## src/rtl/vga_timing_gen.sv

```systemverilog
// VGA raster timing generator: free-running pixel/line counters with registered
// sync, data-enable, active-pixel coordinates and line/frame start strobes.
module vga_timing_gen #(
  parameter int HPULSE  = 96,
  parameter int HBP     = 48,
  parameter int HACTIVE = 640,
  parameter int HFP     = 16,
  parameter int VPULSE  = 2,
  parameter int VBP     = 33,
  parameter int VACTIVE = 480,
  parameter int VFP     = 10,
  parameter bit HS_POL  = 1'b0,
  parameter bit VS_POL  = 1'b0,
  localparam int XW = (HACTIVE > 1) ? $clog2(HACTIVE) : 1,
  localparam int YW = (VACTIVE > 1) ? $clog2(VACTIVE) : 1
) (
  input  logic          pixel_clk,
  input  logic          rst,
  input  logic          ce,
  output logic          vga_hs,
  output logic          vga_vs,
  output logic          data_en,
  output logic [XW-1:0] pix_x,
  output logic [YW-1:0] pix_y,
  output logic          line_start,
  output logic          frame_start
);

  localparam int H_TOTAL = HPULSE + HBP + HACTIVE + HFP;
  localparam int V_TOTAL = VPULSE + VBP + VACTIVE + VFP;
  localparam int HW      = $clog2(H_TOTAL);
  localparam int VW      = $clog2(V_TOTAL);
  localparam int H_ACT_S = HPULSE + HBP;
  localparam int V_ACT_S = VPULSE + VBP;
  localparam logic [HW-1:0] H_LAST = HW'(H_TOTAL - 1);
  localparam logic [VW-1:0] V_LAST = VW'(V_TOTAL - 1);

  function automatic logic in_range(input int c, input int lo, input int hi);
    return (c >= lo) && (c < hi);
  endfunction

  logic [HW-1:0] hcnt_q, hcnt_d;
  logic [VW-1:0] vcnt_q, vcnt_d;
  logic          hs_q, hs_d, vs_q, vs_d, de_q, de_d;
  logic          ls_q, ls_d, fs_q, fs_d;
  logic [XW-1:0] x_q, x_d;
  logic [YW-1:0] y_q, y_d;
  logic          h_act, v_act;

  // Next counter values and decode of the current (pre-edge) counter values.
  always_comb begin
    hcnt_d = hcnt_q;
    vcnt_d = vcnt_q;
    if (hcnt_q == H_LAST) begin
      hcnt_d = '0;
      vcnt_d = (vcnt_q == V_LAST) ? '0 : vcnt_q + 1'b1;
    end else begin
      hcnt_d = hcnt_q + 1'b1;
    end

    h_act = in_range(int'(hcnt_q), H_ACT_S, H_ACT_S + HACTIVE);
    v_act = in_range(int'(vcnt_q), V_ACT_S, V_ACT_S + VACTIVE);
    hs_d  = in_range(int'(hcnt_q), 0, HPULSE) ? HS_POL : ~HS_POL;
    vs_d  = in_range(int'(vcnt_q), 0, VPULSE) ? VS_POL : ~VS_POL;
    de_d  = h_act & v_act;
    x_d   = de_d ? XW'(int'(hcnt_q) - H_ACT_S) : '0;
    y_d   = de_d ? YW'(int'(vcnt_q) - V_ACT_S) : '0;
    ls_d  = (hcnt_q == '0);
    fs_d  = (hcnt_q == '0) && (vcnt_q == '0);
  end

  // Strobes are forced low on idle enables; everything else simply holds.
  always_ff @(posedge pixel_clk or posedge rst) begin
    if (rst) begin
      hcnt_q <= '0;
      vcnt_q <= '0;
      hs_q   <= ~HS_POL;
      vs_q   <= ~VS_POL;
      de_q   <= 1'b0;
      x_q    <= '0;
      y_q    <= '0;
      ls_q   <= 1'b0;
      fs_q   <= 1'b0;
    end else if (ce) begin
      hcnt_q <= hcnt_d;
      vcnt_q <= vcnt_d;
      hs_q   <= hs_d;
      vs_q   <= vs_d;
      de_q   <= de_d;
      x_q    <= x_d;
      y_q    <= y_d;
      ls_q   <= ls_d;
      fs_q   <= fs_d;
    end else begin
      ls_q   <= 1'b0;
      fs_q   <= 1'b0;
    end
  end

  assign vga_hs      = hs_q;
  assign vga_vs      = vs_q;
  assign data_en     = de_q;
  assign pix_x       = x_q;
  assign pix_y       = y_q;
  assign line_start  = ls_q;
  assign frame_start = fs_q;

endmodule

```

## config.mk

```make
export PLATFORM = asap7
export DESIGN_NAME = vga_timing_gen
export DESIGN_NICKNAME = d
export VERILOG_FILES = /design/src/rtl/vga_timing_gen.sv
export SDC_FILE = /design/constraint.sdc
export NUM_CORES = 1
export LEC_CHECK = 0
export BUFFER_PORTS_ARGS = -buffer_cell BUFx2_ASAP7_75t_R
export CELL_PAD_IN_SITES_DETAIL_PLACEMENT = 1
export CELL_PAD_IN_SITES_GLOBAL_PLACEMENT = 1
export CORE_UTILIZATION = 52
export CORNER = TC
export CTS_CLUSTER_SIZE = 16
export DETAILED_ROUTE_END_ITERATION = 6
export PLACE_DENSITY = 0.95
export SLEW_MARGIN = 20
export SYNTH_ARGS = -nofsm -noshare
export SYNTH_HDL_FRONTEND = slang
export SYNTH_SLANG_ARGS = --single-unit
```

## constraint.sdc

```tcl
# times in ps, capacitances in fF
create_clock -name pixel_clk -period 640 [get_ports pixel_clk]
set_clock_uncertainty 5 [all_clocks]
set_input_delay 64 -clock pixel_clk [delete_from_list [all_inputs] [get_ports pixel_clk]]
set_output_delay 64 -clock pixel_clk [all_outputs]
set_load 1 [all_outputs]
```

==> results of run 1 <==
path summary, 6_finish.rpt:
check	startpoint	endpoint	slack, ps	depth (start not counted)
worst max-delay path	hcnt_q[4]	vcnt_q[8]	313	4
worst min-delay path	ce	vga_hs	31	2
worst max register to register	hcnt_q[4]	vcnt_q[8]	313	4
worst min register to register	vga_vs	vga_vs	55	1
max in group asynchronous	rst	vga_vs	449	3
min in group asynchronous	rst	pix_x[1]	42	2
cells by family after synthesis:
group,count (synthesis),synth area share (%)
simple gates,60,17.4
buf+inv,55,9.29
compound gates,48,15.8
flops,44,48.1
xor+xnor,20,9.25
other cells,1,0.126
layout by cell type (no fill, tap or decap), types with 2 or more instances in the layout:
cell type	n
BUFx10	2
OR5x1	2
NAND2x1	3
TIEHIx1	44
OR4x2	4
DFFASRHQNx1	44
OR3x1	9
OA211x2	4
XOR2x2	8
AND4x1	5
AND3x1	9
OR4x1	3
AO21x1	6
BUFx2	31
INVx1	35
AO32x1	20
AND2x2	5
OAI21x1	7
AOI21x1	4
NOR3x1	3
XNOR2x2	12
NOR2x1	2
OA21x2	5
AND5x1	2
OR2x2	8
flip-flops by register name, indices dropped and copies added (netlist names):
register     flops
data_en          1
frame_start      1
hcnt_q          10
line_start       1
pix_x           10
pix_y            9
vcnt_q          10
vga_hs           1
vga_vs           1
cell type report:
class | count | area, um2 | share of cell area [%]
Clock buffer | 8 | 0.948 | 2.40
Inverter | 35 | 1.53 | 3.88
Multi-Input combinational cell | 128 | 14.7 | 37.3
Sequential cell | 44 | 16.7 | 42.2
Tap cell | 58 | 1.69 | 4.28
Tie cell | 44 | 1.92 | 4.87
Timing Repair Buffer | 27 | 1.98 | 5.02
layer usage:
layer / global-route usage, % / vias to the layer above / wire length [um]
M1: - / 855 / -
M2: 19.3 / 1301 / 232
M3: 18.9 / 171 / 366
M4: 2.22 / 19 / 77
M5: 2.39 / 0 / 16
M6: 0 / 0 / 0
M7: 0 / - / 0
worst max-delay path: cells and delay by family (launching register included):
kind,cells,cell delay (ps)
DFF,1,95
xor gates and xnor gates,1,36
and+or+nand+nor,3,174
power breakdown:
group          internal (uW)  switching [uW]  leakage (uW)
combinational           45.6            39.4        0.0165
sequential              94.5            23.6       0.00758
clock                   26.2            25.5       0.00119
through the flow:
stage / cells / instance area [um2]
after floorplan: 271 / 36.6
after global placement: 336 / 38.5
after detailed placement: 336 / 38.5
after CTS: 344 / 39.5
after global routing: 344 / 39.5
final: 344 / 39.5
==> flow_metrics.env, run 1 <==
export IMPL_synth_ff_type="DFFASRHQNx1"
export IMPL_setup_viol=0
export IMPL_fp_dieH_um=10.2
export IMPL_seq_area_frac_synth_pct=48.1
export IMPL_drc=0
export IMPL_cts_buffers=5
export IMPL_grt_pass1_vias=2280
export IMPL_areaGrowthSynthToFinish_pct=13.9
export IMPL_yosysTopAreaCell="DFFASRHQNx1"
export IMPL_synth_seq_cells=44
export IMPL_clockBufferDepth=2
export IMPL_postSynthAreaPerCell_um2=0.152
export IMPL_pre_cts_ws_ps=293
export IMPL_cp_end_kind="flip-flop"
export IMPL_viasPerCell=6.82
export IMPL_holdWs_ps=31.3
export IMPL_max_cap_violations=0
export IMPL_finalPower_uw=255
export IMPL_post_drt_wl_per_cell_um=2.01
export IMPL_cp_max_fo=15
export IMPL_crit_slowest_cell="DFFASRHQNx1"
export IMPL_crit_type="flip-flop to flip-flop"
export IMPL_cp_arrival_ps=362
export IMPL_dp_hpwl_um=490
export IMPL_drive_gt1_share_pct=30.1
export IMPL_htreeDepth=2
export IMPL_nets=288
export IMPL_coreArea_um2=63.4
export IMPL_fin_util_pct=62.3
export IMPL_p_leak_uw=0.0252
export IMPL_track_usage_pct=8.82
export IMPL_postCtsHoldBufs=0
export IMPL_max_freq_ghz=3.05
export IMPL_yosysMostFrequentCell="DFFASRHQNx1"
export IMPL_finalHoldViolCount=0
export IMPL_clock_sinks=44
export IMPL_slew_viol_final=0
export IMPL_grt_pass1_wl_mm=1.14
export IMPL_clk_pin_slew_ps=38
export IMPL_period_share_pct=51.2
export IMPL_grt_max_degree=27
export IMPL_outcome="completed"
export IMPL_synth_area_um2=34.7
export IMPL_fillers=475
export IMPL_crit_path_start_kind="flip-flop"
export IMPL_clk_latency_ps=55
export IMPL_die_x_um=10.2
export IMPL_period_minus_slack_ps=327
export IMPL_diodes=0
export IMPL_setup_slack_ps=313
export IMPL_grt_ovfl_total=0
export IMPL_io_buffers=26
export IMPL_cts_tree="built"
export IMPL_cts_resized=0
export IMPL_power_density_nw_per_um2=6450
export IMPL_io_pins=27
export IMPL_ys_async_sr_fraction_pct=100
export IMPL_yosysUniqueCellTypes=33
export IMPL_postRouteAntennaNets=0
export IMPL_ys_warn_count=1
export IMPL_cp_required_ps=675
export IMPL_die_area_um2=103
export IMPL_vias=2346
export IMPL_cts_root_buf="BUFx2"
export IMPL_holdCritPathClass="input port to flip-flop"
export IMPL_postCtsSetupBuffers=0
export IMPL_yosysTopAreaCellShare_pct=48.1
export IMPL_rows=29
export IMPL_maxSlewHeadroom_pct=39.8
export IMPL_first_iter_violations=88
export IMPL_synth_area_leaders="DFFASRHQNx1, AO32x1, XNOR2x2, INVx1, XOR2x2"
export IMPL_path_cells="OR4x1, OR3x2, OR5x1, XOR2x2"
export IMPL_irDropWorstVdd_mv=1.24
export IMPL_start_util_pct=54.7
export IMPL_tightest_slew_ps=193
export IMPL_synthTopCellsByCount="DFFASRHQNx1, INVx1, AO32x1"
export IMPL_routabilityCongestion=0.535
export IMPL_rsz0062_at_grt="false"
export IMPL_dr_pass1_iters=6
export IMPL_fin_setup_tns_ps=0
export IMPL_slowest_delay_ps=95
export IMPL_finalWirelength_um=692
export IMPL_netlist_instances=228
No activity file was read; power rests on OpenSTA's default activity.
==> inputs of run 2 (changes only) <==
Settings changed: CORE_UTILIZATION 52 to 48, PLACE_DENSITY 0.95 to 0.92.
Clock period 640 ps to 325 ps, I/O delays scaled along.
==> run 2 against run 1 <==
Compared with the run above: first-iteration DRC count shrank 36%; design area grew 3.7%; register-to-register slack lost 290 ps; combinational power grew 140%; clock-buffer cell count is the same; maximum frequency grew 7.6%; sequential cell count is the same; hold slack lost 22 ps; critical endpoint unchanged; sequential share of layout area shrank 1.5 points; sequential power grew 81%; die area grew 6.7%.
==> flow_metrics.env, run 2 (synthesized netlist as in run 1, its figures left out) <==
export IMPL_outcome="completed"
export IMPL_slowest_delay_ps=80
export IMPL_cts_tree="built"
export IMPL_p_seq_share_pct=41.2
export IMPL_worst_path_buf_inv=0
export IMPL_switching_share_pct=34.7
export IMPL_fp_dieH_um=10.5
export IMPL_dp_hpwl_um=523
export IMPL_cp_end_kind="flip-flop"
export IMPL_io_buffers=26
export IMPL_combPwrFrac_pct=38.9
export IMPL_crit_path_start_kind="flip-flop"
export IMPL_fillers=499
export IMPL_final_cell_mix="DFFASRHQNx1, TIEHIx1, INVx1, BUFx2, AO32x1"
export IMPL_pwr_share_clk_pct=19.9
export IMPL_irDropWorstVdd_mv=3.20
export IMPL_die_x_um=10.5
export IMPL_grt_pass1_wl_mm=1.17
export IMPL_p_leak_uw=0.0273
export IMPL_setup_viol=0
export IMPL_finalHoldViolCount=0
export IMPL_reg2reg_setup_slack_ps=21
export IMPL_htreeDepth=2
export IMPL_grt_pass1_vias=2331
export IMPL_slew_viol_final=0
export IMPL_cts_buffers=5
export IMPL_wl_m4_um=68
export IMPL_postRouteAntennaNets=0
export IMPL_holdCritPathClass="input port to asynchronous set/reset pin"
export IMPL_die_area_um2=110
export IMPL_clk_pin_slew_ps=40
export IMPL_maxSlewHeadroom_pct=73.3
export IMPL_coreArea_um2=70.5
export IMPL_finalWirelength_um=715
export IMPL_drt_m2_wl_um=241
export IMPL_max_cap_violations=0
export IMPL_period_minus_slack_ps=304
export IMPL_path_cells="OR4x1, OR3x2, OR5x1, XOR2x2"
export IMPL_period_share_pct=93.6
export IMPL_track_usage_pct=8.17
export IMPL_timing_rr_end="vcnt_q[8]"
export IMPL_cp_max_fo=15
export IMPL_grt_ovfl_total=0
export IMPL_clockBufferDepth=2
export IMPL_crit_slowest_cell="DFFASRHQNx1"
export IMPL_routabilityCongestion=0.552
export IMPL_tightest_slew_ps=85.5
export IMPL_drive_gt1_share_pct=33.6
export IMPL_max_freq_ghz=3.29
export IMPL_post_drt_wl_per_cell_um=1.97
export IMPL_first_iter_violations=56
export IMPL_worst_path_stages=4
export IMPL_clk_latency_ps=57
export IMPL_viasPerCell=6.85
export IMPL_net_switching_power_uw=180
export IMPL_worstRegToRegCells=4
export IMPL_clock_sinks=44
export IMPL_cp_arrival_ps=342
export IMPL_vias=2487
export IMPL_dr_wl_m3_um=386
export IMPL_rsz0062_at_grt="false"
export IMPL_rows=31
export IMPL_fin_setup_tns_ps=0
export IMPL_dp_cells=353
export IMPL_nets=303
export IMPL_start_util_pct=49.2
export IMPL_dr_pass1_iters=4
export IMPL_cts_root_buf="BUFx2"
export IMPL_drc=0
export IMPL_crit_type="flip-flop to flip-flop"
export IMPL_r2r_start="hcnt_q[3]"
export IMPL_io_pins=27
export IMPL_areaGrowthSynthToFinish_pct=18.1
export IMPL_cp_required_ps=362
export IMPL_instances_no_fill=363
export IMPL_grt_max_degree=45
export IMPL_p_int_uw=339
export IMPL_critical_path_top_delay_family="simple AND/OR/NAND/NOR gates"
export IMPL_power_density_nw_per_um2=12700
export IMPL_diodes=0
run 2: cell types whose count changed in the layout (fill, tap and decap cells not counted):
cell    before  now
BUFx3        1   13
BUFx2       31   33
BUFx6f       0    1
run 2: area by class of cell:
| class | count | area [um2] | area share, % |
|---|---|---|---|
| multi-input combinational | 128 | 14.7 | 36.0 |
| timing repair buffer | 42 | 3.32 | 8.12 |
| tap | 62 | 1.81 | 4.42 |
| clock buffer | 8 | 0.948 | 2.31 |
| tie | 44 | 1.92 | 4.70 |
| inverter | 35 | 1.53 | 3.74 |
| sequential | 44 | 16.7 | 40.7 |
run 2: how the worst max path moves through the flow:
stage	start	endpoint	slack [ps]
after floorplan	hcnt_q[4]	vcnt_q[3]	47
after global placement	hcnt_q[3]	vcnt_q[8]	35
after CTS	hcnt_q[3]	vcnt_q[8]	22
after detailed placement	hcnt_q[3]	vcnt_q[8]	28
final	hcnt_q[3]	vcnt_q[8]	21
after global routing	hcnt_q[3]	vcnt_q[8]	17
run 2: timing repair:
action | in CTS | in global routing
setup buffers | 0 | 0
resized for setup | 0 | 0
hold buffers | 2 | 0
hold endpoints to repair | 43 | 0
run 2: per-stage QoR:
stage	setup WS [ps]	hold slack, ps	total power, uW	util, %	cell area, um2
floorplan	47.4	38.2	374	-	36.6
global placement	34.7	52.2	410	56.5	39.8
detailed placement	27.9	54.5	419	56.5	39.8
CTS	22.0	12.2	518	58.1	40.9
global route	16.6	6.86	535	58.1	40.9
finish	20.8	9.11	520	58.1	40.9
run 2: worst min-delay path, delay by kind of cell:
| kind | cells | cell delay, ps |
|---|---|---|
| buffers and inverters | 4 | 76 |
run 2: power groups by stage:
stage | clock network, uW | registers [uW] | logic, uW
detailed placement | 0 | 219 | 200
floorplan | 0 | 206 | 168
global route | 107 | 217 | 212
CTS | 103 | 214 | 201
global placement | 0 | 216 | 194
finish | 103 | 214 | 202
run 2: layer usage:
metal  vias to the layer above  GRT usage, %
M1                         885             -
M2                        1386          17.6
M3                         189          18.1
M4                          25          1.47
M5                           2          2.41
M6                           0             0
M7                           -             0
==> inputs of run 3 (changes only) <==
--- a/config.mk
+++ b/config.mk
@@ -15,2 +15,3 @@
 export PLACE_DENSITY = 0.92
+export RECOVER_POWER = 100
 export SLEW_MARGIN = 20
==> constraint.sdc (replaced) <==
# times in ps, capacitances in fF
create_clock -name pixel_clk -period 325 [get_ports pixel_clk]
set_clock_uncertainty 5 [all_clocks]
set_input_delay 65 -clock pixel_clk [delete_from_list [all_inputs] [get_ports pixel_clk]]
set_output_delay 65 -clock pixel_clk [all_outputs]
set_load 1 [all_outputs]
==> run 3 against run 2 <==
Compared with the run above: sequential power is essentially flat; global-route usage shrank 0.16 points; design area shrank 0.46%; total power shrank 0.89%; clock-buffer cell count is the same; first-iteration DRC count grew 59%; die area is the same; register-to-register slack is essentially flat; largest power group unchanged; largest cell class unchanged; cell count shrank 0.28%; setup slack lost 0.58 ps; maximum frequency shrank 0.19%.
==> flow_metrics.env, run 3 (synthesized netlist as in run 1, its figures left out) <==
export IMPL_outcome="completed"
export IMPL_fin_util_pct=57.8
export IMPL_worstRegToRegCells=4
export IMPL_irDropWorstVdd_mv=2.93
export IMPL_dr_pass1_iters=4
export IMPL_io_pins=27
export IMPL_drc=0
export IMPL_nets=302
export IMPL_p_leak_uw=0.0270
export IMPL_clockBufferDepth=2
export IMPL_max_cap_violations=0
export IMPL_track_usage_pct=8.01
export IMPL_clk_pin_slew_ps=38
export IMPL_htreeDepth=2
export IMPL_slew_viol_final=0
export IMPL_period_minus_slack_ps=305
export IMPL_grt_max_degree=26
export IMPL_postCtsSetupBuffers=0
export IMPL_post_drt_wl_per_cell_um=1.96
export IMPL_finalWirelength_um=711
export IMPL_combPwrFrac_pct=38.6
export IMPL_diodes=0
export IMPL_fillers=514
export IMPL_die_area_um2=110
export IMPL_fin_setup_tns_ps=0
export IMPL_drive_gt1_share_pct=33.3
export IMPL_holdCritPathClass="input port to asynchronous set/reset pin"
export IMPL_cts_resized=0
export IMPL_dp_hpwl_um=528
export IMPL_setup_viol=0
export IMPL_grt_pass1_wl_mm=1.14
export IMPL_cts_buffers=5
export IMPL_tightest_slew_ps=92.6
export IMPL_cts_root_buf="BUFx2"
export IMPL_rsz0062_at_grt="false"
export IMPL_p_seq_share_pct=41.5
export IMPL_max_freq_ghz=3.28
export IMPL_cp_end_kind="flip-flop"
export IMPL_final_cell_mix="DFFASRHQNx1, TIEHIx1, BUFx2, INVx1, AO32x1"
export IMPL_period_share_pct=93.8
export IMPL_ff_latch_area_um2=16.7
export IMPL_die_x_um=10.5
export IMPL_clock_sinks=44
export IMPL_crit_type="flip-flop to flip-flop"
export IMPL_finalHoldViolCount=0
export IMPL_postRouteAntennaNets=0
export IMPL_instances_no_fill=362
export IMPL_fp_dieH_um=10.5
export IMPL_cp_arrival_ps=340
export IMPL_io_buffers=26
export IMPL_maxSlewHeadroom_pct=71.0
export IMPL_rows=31
export IMPL_areaGrowthSynthToFinish_pct=17.5
export IMPL_dp_cells=354
export IMPL_coreArea_um2=70.5
export IMPL_clk_latency_ps=56
export IMPL_cts_tree="built"
export IMPL_start_util_pct=49.2
export IMPL_switching_share_pct=34.5
export IMPL_vias=2412
export IMPL_power_density_nw_per_um2=12600
export IMPL_p_int_uw=337
export IMPL_cp_max_fo=15
export IMPL_grt_ovfl_total=0
export IMPL_pwr_share_clk_pct=20.0
export IMPL_routabilityCongestion=0.562
export IMPL_crit_path_start_kind="flip-flop"
export IMPL_cp_required_ps=360
export IMPL_viasPerCell=6.66
export IMPL_grt_pass1_vias=2284
export IMPL_postCtsHoldBufs=0
export IMPL_first_iter_violations=89
export IMPL_multi_input_area_um2=14.7
export IMPL_net_switching_power_uw=178
## run 3: cell types whose count changed in the layout (fill, tap and decap cells not counted), sizes merged
cell / change
BUF: -1
## run 3: worst max-delay path, stage by stage, from the launching register on
cell and delay, ps:
DFFASRHQNx1 79, OR4x1 54, OR3x2 61, OR5x1 54, XOR2x2 36
## run 3: path summary, 6_finish.rpt
path | from | end | slack (ps)
setup / recovery | hcnt_q[3] | vcnt_q[8] | 20
hold / removal | rst | pix_x[1] | 11
setup reg to reg | hcnt_q[3] | vcnt_q[8] | 20
hold reg to reg | vga_vs | vga_vs | 53
max in group asynchronous | rst | hcnt_q[5] | 208
min in group pixel_clk | ce | vga_hs | 32
## run 3: layout make-up
| type | instances | share of cell area, % |
|---|---|---|
| Tie cell | 44 | 4.72 |
| Tap cell | 62 | 4.44 |
| Clock buffer | 8 | 2.33 |
| Inverter | 35 | 3.76 |
| Timing Repair Buffer | 41 | 7.69 |
| Sequential cell | 44 | 40.9 |
| Multi-Input combinational cell | 128 | 36.1 |
## run 3: routing by layer
layer  vias to the layer above  global-route usage [%]  wire length, um
M1                         883                       -                -
M5                           0                    2.37               18
M6                           0                       0                0
M2                        1346                    17.8              244
M4                          21                    1.43               64
M7                           -                       0                0
M3                         162                    17.2              383
## run 3: power groups by stage
stage	sequential (uW)	combinational (uW)	clock, uW
3_5_place_dp	219	198	0
6_report	214	199	103
3_3_place_gp	217	194	0
4_1_cts	214	201	103
2_1_floorplan	206	168	0
5_1_grt	216	208	107
## run 3: through the flow
step	cell area, um2	hold slack (ps)	power, uW	setup WS [ps]
finish	40.8	11.3	515	20.2
global placement	39.9	52.9	411	34.1
CTS	40.8	11.9	518	19.0
detailed placement	39.9	55.2	417	27.4
floorplan	36.6	50.1	374	47.4
global route	40.8	9.88	531	14.2
